==> src/rtl/spram_responder.sv <==
// Single-port memory responder: ready/accept handshake, fixed-latency read pipeline, optional stall.
// Defining SPRAM_RESPONDER_FAULT_EN builds the periodic read-data fault injector.
module spram_responder #(
    parameter int WIDTH        = 32,
    parameter int DEPTH        = 16,
    parameter int RD_LATENCY   = 3,
    parameter int STALL_PERIOD = 0,
    parameter int FAULT_PERIOD = 5
) (
    input  logic                     clk,
    input  logic                     reset,
    input  logic [$clog2(DEPTH)-1:0] address,
    input  logic [WIDTH-1:0]         d,
    input  logic                     wrreq,
    input  logic                     rdreq,
    output logic                     ready,
    output logic [WIDTH-1:0]         q,
    output logic                     q_valid,
    output logic [15:0]              wr_count,
    output logic [15:0]              rd_count,
    output logic                     collision
);
    localparam bit            STALL_EN   = STALL_PERIOD >= 2;
    localparam int            SW         = STALL_EN ? $clog2(STALL_PERIOD) : 1;
    localparam logic [SW-1:0] STALL_LAST = STALL_EN ? SW'(STALL_PERIOD - 1) : '0;

    logic [WIDTH-1:0]      mem [DEPTH];
    logic                  active_q;
    logic [SW-1:0]         stall_cnt_q, stall_cnt_d;
    logic                  wr_acc, rd_acc;
    logic [RD_LATENCY-1:0] pipe_vld_q;
    logic [WIDTH-1:0]      pipe_data_q [RD_LATENCY];
    logic [WIDTH-1:0]      ret_data;
    logic [WIDTH-1:0]      q_q, q_d;
    logic                  q_valid_q;
    logic [15:0]           wr_count_q, rd_count_q;
    logic                  collision_q;

    // A write always wins over a simultaneous read; the read is simply dropped.
    assign ready  = active_q && !(STALL_EN && (stall_cnt_q == STALL_LAST));
    assign wr_acc = wrreq && ready;
    assign rd_acc = rdreq && ready && !wrreq;

    always_comb begin
        stall_cnt_d = stall_cnt_q;
        if (STALL_EN && active_q) begin
            stall_cnt_d = (stall_cnt_q == STALL_LAST) ? '0 : stall_cnt_q + 1'b1;
        end
    end

    always_ff @(posedge clk or posedge reset) begin
        if (reset) begin
            active_q    <= 1'b0;
            stall_cnt_q <= '0;
        end else begin
            active_q    <= 1'b1;
            stall_cnt_q <= stall_cnt_d;
        end
    end

    // Array is deliberately outside the reset domain so contents survive reset.
    always_ff @(posedge clk) begin
        if (wr_acc) begin
            mem[address] <= d;
        end
    end

    always_ff @(posedge clk or posedge reset) begin
        if (reset) begin
            pipe_vld_q <= '0;
            for (int i = 0; i < RD_LATENCY; i++) begin
                pipe_data_q[i] <= '0;
            end
        end else begin
            pipe_vld_q[0] <= rd_acc;
            if (rd_acc) begin
                pipe_data_q[0] <= mem[address];
            end
            for (int i = 1; i < RD_LATENCY; i++) begin
                pipe_vld_q[i]  <= pipe_vld_q[i-1];
                pipe_data_q[i] <= pipe_data_q[i-1];
            end
        end
    end

`ifdef SPRAM_RESPONDER_FAULT_EN
    localparam int            FW         = (FAULT_PERIOD > 1) ? $clog2(FAULT_PERIOD) : 1;
    localparam logic [FW-1:0] FAULT_LAST = FW'(FAULT_PERIOD - 1);

    logic [FW-1:0] fault_cnt_q, fault_cnt_d;

    always_comb begin
        fault_cnt_d = fault_cnt_q;
        ret_data    = pipe_data_q[RD_LATENCY-1];
        if (pipe_vld_q[RD_LATENCY-1]) begin
            fault_cnt_d = (fault_cnt_q == FAULT_LAST) ? '0 : fault_cnt_q + 1'b1;
            if (fault_cnt_q == FAULT_LAST) begin
                ret_data[0] = ~ret_data[0];
            end
        end
    end

    always_ff @(posedge clk or posedge reset) begin
        if (reset) begin
            fault_cnt_q <= '0;
        end else begin
            fault_cnt_q <= fault_cnt_d;
        end
    end
`else
    assign ret_data = pipe_data_q[RD_LATENCY-1];
`endif

    always_comb begin
        q_d = q_q;
        if (pipe_vld_q[RD_LATENCY-1]) begin
            q_d = ret_data;
        end
    end

    always_ff @(posedge clk or posedge reset) begin
        if (reset) begin
            q_q         <= '0;
            q_valid_q   <= 1'b0;
            wr_count_q  <= '0;
            rd_count_q  <= '0;
            collision_q <= 1'b0;
        end else begin
            q_q       <= q_d;
            q_valid_q <= pipe_vld_q[RD_LATENCY-1];
            if (wr_acc && (wr_count_q != 16'hFFFF)) begin
                wr_count_q <= wr_count_q + 16'd1;
            end
            if (rd_acc && (rd_count_q != 16'hFFFF)) begin
                rd_count_q <= rd_count_q + 16'd1;
            end
            if (wrreq && rdreq && ready) begin
                collision_q <= 1'b1;
            end
        end
    end

    assign q         = q_q;
    assign q_valid   = q_valid_q;
    assign wr_count  = wr_count_q;
    assign rd_count  = rd_count_q;
    assign collision = collision_q;
endmodule

==> config.mk <==
export PLATFORM = ihp-sg13g2
export DESIGN_NAME = spram_responder
export DESIGN_NICKNAME = d
export VERILOG_FILES = /design/src/rtl/spram_responder.sv
export SDC_FILE = /design/constraint.sdc
export NUM_CORES = 1
export LEC_CHECK = 0
export BUFFER_PORTS_ARGS = -buffer_cell sg13g2_buf_1
export CAP_MARGIN = 20
export CORE_ASPECT_RATIO = 0.9
export CORE_UTILIZATION = 35
export CTS_BUF_LIST = sg13g2_buf_8
export DETAILED_ROUTE_END_ITERATION = 8
export GPL_TIMING_DRIVEN = 0
export HOLD_SLACK_MARGIN = 0.08
export SLEW_MARGIN = 20
export SYNTH_ARGS = -nofsm -noshare
export SYNTH_HDL_FRONTEND = slang
export SYNTH_SLANG_ARGS = --single-unit
==> constraint.sdc <==
create_clock -name clk -period 4.45 [get_ports clk]
set_input_delay 0.89 -clock clk [delete_from_list [all_inputs] [get_ports clk]]
set_output_delay 0.89 -clock clk [all_outputs]
set_load 0.02 [all_outputs]
Yosys cells after proc, flatten, opt, wreduce, memory -nomap -nowiden
Memories as Yosys holds them, arrays and structs flattened. A register that Yosys moved wholly into a read port is not among the register bits.
Cells that the tools add are included.
{ "op_classes": {"n_eq_ne": 2, "reduce_logical": 8, "mux": 2, "addsub": 2} }
{ "ops": {"columns": ["cell", "n"], "rows": [
  ["adder 16 x 1 -> 16 bit, second input constant", 2],
  ["!= test 16 bit, second input constant", 2],
  ["logical AND 1 bit", 7],
  ["2-to-1 mux 1 bit", 2],
  ["zero test 1 bit", 1]
]} }
{ "totals": {"word_cells": 24, "in_bits": 40, "mem_bits_rw": 512, "n_memories": 1, "out_inout_bits": 67, "ff_bits": 134} }
{ "memory_table": {"columns": ["memory", "words", "word_bits", "read_ports", "rd_clocked_by_memory_dff", "write_ports", "line_no", "source"], "rows": [
  ["mem", 16, 32, 1, 1, 1, "27", "logic [WIDTH-1:0] mem [DEPTH];"]
]} }

Logic depth before layout (Yosys ltp)
Gate-level depths: netlist (run 1).
{ "depth": {"word_depth": 3, "depth_mapped": 9, "depth_no_buf": 4} }

Worst setup path before layout (run 1)
Ideal clock, no wire load.
{ "synth_timing": {"kind": "input to register", "startpoint": "input port address[1]", "endpoint": "memory mem[13][10]", "arrival_time_ns": 1.767, "stages": 9, "t_required_ns": 4.328, "n_path_buf": 5, "slack_ns": 2.561, "setup_time_ns": 0.122, "cell_sequence": "buf_4 nand3b_1 buf_4 or2_1 buf_2 nor2_1 buf_8 buf_8 mux2_1"} }
{ "synth_rtl": {"columns": ["element", "line_no", "source"], "rows": [
  ["start: declaration", "12", "input logic [$clog2(DEPTH)-1:0] address,"],
  ["end: declaration", "27", null]
]} }
No word-level cell before the write port.

==> results of run 1 <==
## layer usage
layer	share of wire, %	GRT usage, %
Metal2	51	19.3
Metal3	47	14.3
Metal4	1.7	0.170
Metal5	0.15	0.0334
## final cells by class
class	count	share of cell area, %
Buffer	200	4.02
Clock buffer	113	4.32
Clock inverter	2	0.0177
Inverter	13	0.118
Multi-Input combinational cell	974	28.9
Sequential cell	678	53.9
Tie cell	513	6.04
Timing Repair Buffer	232	2.73
## state kept, by name (all words and copies together) (netlist names)
name	count
collision	1
ready	1
q	32
q_valid	1
pipe_vld_q	3
pipe_data_q	64
ret_data	32
wr_count	16
rd_count	16
mem	512
## cell families after synthesis
group / count (synthesis) / share of synthesized area (%)
other: 1 / 0.0135
AND/OR/NAND/NOR: 182 / 2.99
XOR/XNOR: 14 / 0.379
flip-flops: 678 / 62.0
AO/OA/AOI/OAI: 83 / 1.63
buffers and inverters: 213 / 4.76
multiplexers: 695 / 28.2
## through the flow
step / hold slack [ns] / power [mW] / TNS [ns]
global placement: 0.184 / 11.7 / -171.13
global route: 0.187 / 15.6 / 0
floorplan: 0.184 / 11.3 / 0
finish: 0.193 / 15.1 / 0
detailed placement: 0.184 / 11.8 / 0
CTS: 0.182 / 15.2 / 0
## cells in the final DEF, fill, tap and decap left out, types with 2 or more instances in the layout
cell type / count
buf_1: 327
a221oi_1: 16
nand4_1: 10
nand2b_1: 3
nor2_1: 38
a22oi_1: 16
nor2b_1: 2
nor3_2: 4
nor2_2: 4
or3_1: 2
buf_2: 25
xor2_1: 5
tiehi: 513
nand2_1: 48
mux2_1: 568
and2_1: 23
a21o_1: 2
dfrbpq_1: 678
o21ai_1: 36
nor3_1: 9
a21oi_1: 13
nor4_1: 2
nand3b_1: 4
buf_4: 36
xnor2_1: 9
or2_1: 4
nand3_1: 25
inv_1: 14
buf_8: 157
mux4_1: 126
## critical path: cells and delay by family
| family | cells | cell delay (ns) |
|---|---|---|
| buf+inv | 7 | 1.76 |
| mux | 1 | 0.36 |
| compound gates | 1 | 0.15 |
| simple gates | 1 | 0.12 |
## report_power, final
group | switching (mW) | total (mW) | internal, mW
clock network | 1.55 | 3.42 | 1.87
registers | 0.422 | 10.3 | 9.85
logic | 0.613 | 1.46 | 0.842
## path summary, 6_finish.rpt
path / endpoint / slack [ns] / cells past startpoint
max: pipe_data_q[86] / 1.42 / 10
min: ret_data[8] / 0.19 / 0
max reg2reg: mem[13][15] / 2.37 / 10
min reg2reg: ret_data[8] / 0.19 / 0
max in group asynchronous: q[18] / 2.18 / 7
min in group asynchronous: ret_data[11] / 1.01 / 3
==> impl_metrics.json, run 1 <==
{
  "status": "finished with violations",
  "violations": "max-fanout violations",
  "first_iter_violations": 934,
  "placed_area_sq_um": 59000,
  "finalWirelength_microns": 118000,
  "nets": 2754,
  "dpl.hpwl_microns": 90400,
  "synthCells": 1866,
  "first_global_vias": 18600,
  "min_period_over_period_pct": 68.1,
  "dieArea_sq_um": 182000,
  "final_area_sq_um": 61700,
  "start_util_pct": 35.5,
  "cts_hold_buf": 0,
  "clkTransAtPathRegs_ns": 0.04,
  "final_cells": 2725,
  "synth.distinct_cells": 36,
  "timing.fmax_mhz": 330,
  "yosysWarnings": 1,
  "portBuffers": 70,
  "die_x_microns": 447,
  "cap_violations": 0,
  "seq_area_sq_um": 33200,
  "fillers": 8649,
  "tightest_slew_ns": 0.665,
  "rr_startpoint": "ready",
  "cts_max_level": 4,
  "timing.final.ws_setup_ns": 1.42,
  "crit_slowest_cell": "buf_1",
  "worstPathRequired_ns": 4.71,
  "cpPeakStageDelay_ns": 0.51,
  "synth.most_common_cell": "dfrbpq_1",
  "place_ws_ns": 1.04,
  "crit_path_max_fanout": 8,
  "cts_max_path_buffers": 3,
  "drv_fanout": 1,
  "ioPinCount": 107,
  "ys_seq_area_share_pct": 62.0,
  "rsz0062_at_grt": "no",
  "antenna_found_initial": 0,
  "p_per_area_nw_per_um2": 246,
  "grt_first_pass_wirelength_microns": 167000,
  "multiInputGateArea_sq_um": 17800,
  "wl_per_cell_microns": 43.4,
  "hold_path.class": "reg -> reg",
  "grt_max_degree": 17,
  "hp-start": "pipe_data_q[40]",
  "post-place-cells": 2610,
  "drc_errors": 0,
  "cp-startpoint": "address[0]",
  "slew_violations": 0,
  "cts_setup_buffers": 0,
  "crit_top_cell": "buf_1",
  "setup_viol": 0,
  "yosys.area.top_type": "dfrbpq_1",
  "fin_crit_ns": 3.03,
  "crit_path_start_kind": "input pin",
  "clock_latency_ns": 0.39,
  "grt_overflow": 0,
  "end_kind": "flip-flop",
  "cp.arrival_ns": 3.29,
  "via_count": 17100,
  "drive_gt1_share_pct": 8.44,
  "first_pass_iters": 5,
  "rows": 97,
  "track_usage_pct": 8.33,
  "wl_metal4_microns": 1960,
  "cts_resized": 0,
  "clock-sinks": 678,
  "gp_congestion": 0.476,
  "path_cells": "buf_2, buf_4, buf_1, buf_8, buf_1, buf_4, buf_1, mux4_1, a22oi_1, nand3_1",
  "avgViaCountPerCell": 6.29,
  "clock_skew_ns": 0.0116,
  "synth_area_sq_um": 53600,
  "cts_root_buffer": "buf_8",
  "cts_tree": "built",
  "synth_seq_cells": 678,
  "diodes": 0,
  "slew_headroom_pct": 73.5,
  "netlist.area_leader.share_pct": 62.0,
  "final_antenna_net_count": 0,
  "yosys-top-cells-area": "dfrbpq_1, mux2_1, mux4_1",
  "drt-metal2-wl_microns": 60700,
  "timing.final.hold_violations": 0,
  "postSynthAreaPerCell_sq_um": 28.7,
  "cts_made_buffers": 102,
  "synth_common_cells": "dfrbpq_1, mux2_1, mux4_1",
  "routed-wl-metal3_microns": 55400,
  "vdd_drop_max_mv": 3.19,
  "fin_util_pct": 40.8,
  "critical_path_class": "in -> reg",
  "syn_to_final_growth_pct": 15.1,
  "synth_flop_cell": "dfrbpq_1",
  "coreArea_sq_um": 151000,
  "tap-cell-count": 0,
  "die_h_microns": 406,
  "p_leak_nw": 5990
}
Note: power is estimated with default switching activity, not from simulation.
==> inputs of run 2 (changes only) <==
clock period = 2.52 ns   (was 4.45 ns; I/O delays follow)
==> run 2 against run 1 <==
The flow still finishes with violations (max-fanout violations). Power up 76%. Non-clock buffer count down 1. Utilization about the same. Critical path depth unchanged. Count of clock-buffer cells in the layout unchanged. Sequential cell count unchanged. Sequential share of layout area about the same. Design area about the same. Worst hold slack worse by 0.0066 ns. Worst setup slack worse by 1.2 ns. Highest routed layer unchanged.
==> impl_metrics.json, run 2 (synthesized netlist as in run 1, its figures left out) <==
{
  "end_kind": "flip-flop",
  "clock-sinks": 678,
  "drive_gt1_share_pct": 8.55,
  "cp.arrival_ns": 2.58,
  "dieArea_sq_um": 182000,
  "finalWirelength_microns": 117000,
  "timing.final.hold_violations": 0,
  "first_global_vias": 18600,
  "final_area_sq_um": 61700,
  "final_cells": 2725,
  "hold_path.class": "reg -> reg",
  "dpl.hpwl_microns": 89400,
  "rsz0062_at_grt": "no",
  "p_per_area_nw_per_um2": 434,
  "vdd_drop_max_mv": 10.7,
  "status": "finished with violations",
  "whs_ns": 0.186,
  "ioPinCount": 107,
  "placed_area_sq_um": 59000,
  "tightest_slew_ns": 0.643,
  "post-place-cells": 2609,
  "clock_latency_ns": 0.39,
  "portBuffers": 70,
  "top_register": "mem",
  "drc_errors": 0,
  "cts_made_buffers": 102,
  "drv_fanout": 1,
  "grt_max_degree": 17,
  "worstPathRequired_ns": 2.78,
  "grt_overflow": 0,
  "slew_headroom_pct": 74.3,
  "p_leak_nw": 5990,
  "gp_congestion": 0.483,
  "clkTransAtPathRegs_ns": 0.03,
  "grt_first_pass_wirelength_microns": 167000,
  "slew_violations": 0,
  "first_pass_iters": 5,
  "via_count": 16900,
  "setup_viol": 0,
  "fin_crit_ns": 2.32,
  "first_iter_violations": 809,
  "die_h_microns": 406,
  "final_cell_mix": "dfrbpq_1, mux2_1, tiehi",
  "grt_util_metal3_pct": 14.4,
  "critical_path_class": "in -> reg",
  "fillers": 8660,
  "antenna_found_initial": 1,
  "nets": 2753,
  "grt_util_metal4_pct": 0.257,
  "final_antenna_net_count": 0,
  "cts_max_level": 4,
  "multiInputGateArea_sq_um": 17800,
  "cts_max_path_buffers": 3,
  "start_util_pct": 35.5,
  "crit_path_max_fanout": 8,
  "top_usage_layer": "Metal2",
  "cts_setup_buffers": 0,
  "wl_per_cell_microns": 43.0,
  "min_period_over_period_pct": 92.1,
  "tap-cell-count": 0,
  "clock_skew_ns": 0.0129,
  "cap_violations": 0,
  "timing.fmax_mhz": 431,
  "cts_tree": "built",
  "cts_root_buffer": "buf_8",
  "seq_area_sq_um": 33200,
  "top_regs": "mem (512), pipe_data_q (64)",
  "use_metal2_pct": 18.9,
  "crit_path_start_kind": "input pin",
  "final_common_cell": "dfrbpq_1",
  "violations": "max-fanout violations",
  "track_usage_pct": 8.32,
  "syn_to_final_growth_pct": 15.1,
  "largest_register_ffs": 512,
  "die_x_microns": 447,
  "rows": 97,
  "avgViaCountPerCell": 6.21,
  "coreArea_sq_um": 151000
}
## run 2: cell count changes in the layout (fill, tap and decap cells not counted), sizes merged
cell / before / now
buf: 545 / 544
antennanp: 0 / 1
## run 2: worst max-delay path, cell delays in order
cell and delay [ns]:
buf_2 0.07, buf_4 0.09, buf_1 0.25, buf_8 0.15, buf_1 0.18, buf_4 0.20
buf_1 0.50, mux4_1 0.36, a221oi_1 0.18, o21ai_1 0.08
## run 2: metrics by stage
stage | setup WS [ns] | setup TNS [ns] | power, mW | utilization (%)
final | 0.198 | 0 | 26.7 | 40.8
after global routing | 0.172 | 0 | 27.5 | 40.8
after floorplan | 0.370 | 0 | 19.9 | -
after global placement | -0.630 | -81.90 | 20.6 | 38.3
after CTS | 0.0826 | 0 | 26.8 | 40.8
after detailed placement | -0.493 | -6.83 | 20.8 | 39.1
## run 2: path summary, 6_finish.rpt
path                       slack [ns]            start  depth (start not counted)         endpoint
max reg2reg                      0.58            ready                         10      mem[13][20]
min in group asynchronous        0.56            reset                          3      rd_count[9]
min reg2reg                      0.19  pipe_data_q[35]                          0      ret_data[3]
max                              0.20       address[0]                         10  pipe_data_q[68]
max in group asynchronous        0.82            reset                          7             q[8]
min                              0.19  pipe_data_q[35]                          0      ret_data[3]
## run 2: layout make-up
type                       instances  share of cell area, %
sequential                       678                   53.9
multi-input combinational        974                   28.9
tie                              513                   6.04
clock buffer                     113                   4.32
buffer                           200                   4.02
timing repair buffer             231                   2.72
inverter                          13                  0.121
clock inverter                     2                 0.0177
antenna                            1                0.00883
## run 2: routing by layer
metal   part of all wire, %  wire, microns  vias to the layer above
Metal1                    -              -                     8648
Metal2                   50          58700                     8030
Metal3                   48          55800                      240
Metal4                  2.1           2450                        8
Metal5                 0.25            297                        -
## run 2: power by group
group	internal, mW	switching, mW
Combinational	1.49	1.08
Clock	3.29	2.76
Sequential	17.4	0.729
## run 2: timing repair
action                     CTS  global route
gates resized for setup      1             1
setup endpoints to repair    1             4
cloned                       0             0
hold buffers                 0             0
==> inputs of run 3 (changes only) <==
ABC_AREA = 1   (was not set)
SLEW_MARGIN = not set   (was 20)
==> run 3 against run 2 <==
The run still ends with max-fanout violations unresolved. Final cell count up 36%. Combinational power down 12%. Utilization is 0.77 points higher. Global-route usage up 1.7 points.
==> impl_metrics.json, run 3 <==
{
  "vdd_drop_max_mv": 19.3,
  "start_util_pct": 35.3,
  "coreArea_sq_um": 144000,
  "antenna_found_initial": 0,
  "ioPinCount": 107,
  "timing.fmax_mhz": 436,
  "synthCells": 2717,
  "synth_area_sq_um": 51000,
  "grt_first_pass_wirelength_microns": 192000,
  "clock_skew_ns": 0.0183,
  "final_cells": 3709,
  "netlist.area_leader.share_pct": 65.2,
  "crit_path_max_fanout": 8,
  "via_count": 23600,
  "gp_congestion": 0.476,
  "tns_ns": 0,
  "synth_seq_cells": 678,
  "timing.final.hold_violations": 0,
  "status": "finished with violations",
  "p_int_mw": 21.2,
  "portBuffers": 105,
  "fin_crit_ns": 2.29,
  "synth_flop_cell": "dfrbpq_1",
  "grt_overflow": 0,
  "synth.most_common_cell": "dfrbpq_1",
  "syn_to_final_growth_pct": 17.7,
  "setup_viol": 0,
  "p_seq_share_pct": 68.2,
  "drv_fanout": 1,
  "p_per_area_nw_per_um2": 434,
  "slew_violations": 0,
  "hold_path.class": "reg -> reg",
  "cts_setup_buffers": 0,
  "violations": "max-fanout violations",
  "placed_area_sq_um": 57400,
  "place_ws_ns": -0.111,
  "tap-cell-count": 0,
  "nets": 3739,
  "ys_seq_area_share_pct": 65.2,
  "comb_power_share_pct": 8.7,
  "synth_common_cells": "dfrbpq_1, nand2_1, o21ai_1",
  "timing.final.ws_setup_ns": 0.226,
  "cts_tree": "built",
  "finalWirelength_microns": 136000,
  "die_x_microns": 437,
  "rows": 95,
  "postSynthAreaPerCell_sq_um": 18.8,
  "first_pass_iters": 5,
  "clkTransAtPathRegs_ns": 0.03,
  "fin_util_pct": 41.6,
  "synth.distinct_cells": 27,
  "crit_path_start_kind": "input pin",
  "slew_headroom_pct": 77.4,
  "p_total_mw": 26.1,
  "dpl.hpwl_microns": 108000,
  "top_register": "mem",
  "tightest_slew_ns": 0.567,
  "cap_violations": 0,
  "min_period_over_period_pct": 91.0,
  "die_h_microns": 397,
  "final_cell_mix": "dfrbpq_1, nand2_1, buf_1",
  "dieArea_sq_um": 174000,
  "top_regs": "mem (512), pipe_data_q (64)",
  "avgViaCountPerCell": 6.36,
  "yosys-top-cells-area": "dfrbpq_1, o21ai_1, nand2_1",
  "cts_hold_buf": 0,
  "cp.arrival_ns": 2.54,
  "drive_gt1_share_pct": 3.96,
  "cts_max_path_buffers": 3,
  "first_iter_violations": 1936,
  "wl_per_cell_microns": 36.8,
  "clock_latency_ns": 0.40,
  "first_global_vias": 23100,
  "final_antenna_net_count": 0,
  "final_area_sq_um": 60000,
  "p_leak_nw": 5550,
  "cts_resized": 0,
  "cts_made_buffers": 102,
  "whs_ns": 0.190,
  "post-place-cells": 3595,
  "cts_root_buffer": "buf_8",
  "switching_power_mw": 4.83,
  "pwr-share-clk_pct": 23.1,
  "final_common_cell": "dfrbpq_1",
  "track_usage_pct": 9.99,
  "diodes": 0,
  "grt_max_degree": 17,
  "yosys.area.top_type": "dfrbpq_1",
  "yosysWarnings": 1,
  "end_kind": "flip-flop",
  "rsz0062_at_grt": "no",
  "drc_errors": 0,
  "largest_register_ffs": 512,
  "cts_max_level": 4,
  "switching_share_pct": 18.5,
  "worstPathRequired_ns": 2.77,
  "fillers": 8687,
  "clock-sinks": 678,
  "critical_path_class": "in -> reg"
}
==> run 3: changes by cell type after synthesis, sizes merged, moves of 108 or more <==
cell / before / now
nand2: 48 / 645
mux2: 569 / 32
o21ai: 36 / 521
a22oi: 16 / 276
mux4: 126 / 0
a21oi: 13 / 121
==> run 3: area by class of cell <==
| class | instances | area [sq um] | share of cell area [%] |
|---|---|---|---|
| flip-flops and latches | 678 | 33200 | 55.3 |
| inverters | 60 | 328 | 0.547 |
| multi-input cells | 1730 | 15500 | 25.9 |
| plain buffers | 248 | 1900 | 3.17 |
| tie cells | 513 | 3720 | 6.20 |
| clock inverters | 1 | 7.26 | 0.0121 |
| clock buffers | 113 | 2670 | 4.44 |
| repair buffers | 366 | 2660 | 4.43 |
==> run 3: routing by layer <==
metal   global-route usage (%)  wire [microns]  up-vias
Metal1                       -               -    11500
Metal3                    16.7           62200     1103
Metal2                    22.4           60600    11000
Metal4                    1.32           12700       64
Metal5                   0.108             957        -
==> run 3: power groups by stage <==
stage	Sequential, mW	Clock, mW	Combinational (mW)
4_1_cts	17.8	6.04	2.22
2_1_floorplan	17.8	0	1.34
5_1_grt	17.9	6.41	2.51
6_report	17.8	6.04	2.26
3_3_place_gp	17.9	0	2.03
3_5_place_dp	17.9	0	2.21
==> run 3: path summary, 6_finish.rpt <==
path	from	endpoint	slack [ns]	cells after the start
setup reg to reg	ready	mem[10][15]	0.28	11
min in group asynchronous	reset	ret_data[12]	0.47	3
max in group asynchronous	reset	pipe_data_q[60]	1.23	6
hold reg to reg	pipe_data_q[55]	ret_data[23]	0.19	0
hold / removal	pipe_data_q[55]	ret_data[23]	0.19	0
setup / recovery	address[1]	pipe_data_q[92]	0.23	11
==> run 3: worst max-delay path, cell delays in order <==
cell     delay [ns]
buf_1          0.08
inv_1          0.07
nor2_1         0.06
buf_1          0.10
buf_1          0.15
buf_1          0.25
buf_1          0.42
a22oi_1        0.17
a21oi_1        0.17
nor4_1         0.43
a21oi_1        0.14
==> run 3: cells by family (layout without fill, tap and decap cells) <==
family | count (synthesis) | count (layout) | share of synthesized area (%)
other | 1 | 513 | 0.0142
xor gates and xnor gates | 16 | 16 | 0.456
DFF | 678 | 678 | 65.2
buffers and inverters | 308 | 788 | 4.37
muxes | 32 | 32 | 1.14
AOI/OAI and AO/OA | 929 | 929 | 17.6
and+or+nand+nor | 753 | 753 | 11.3
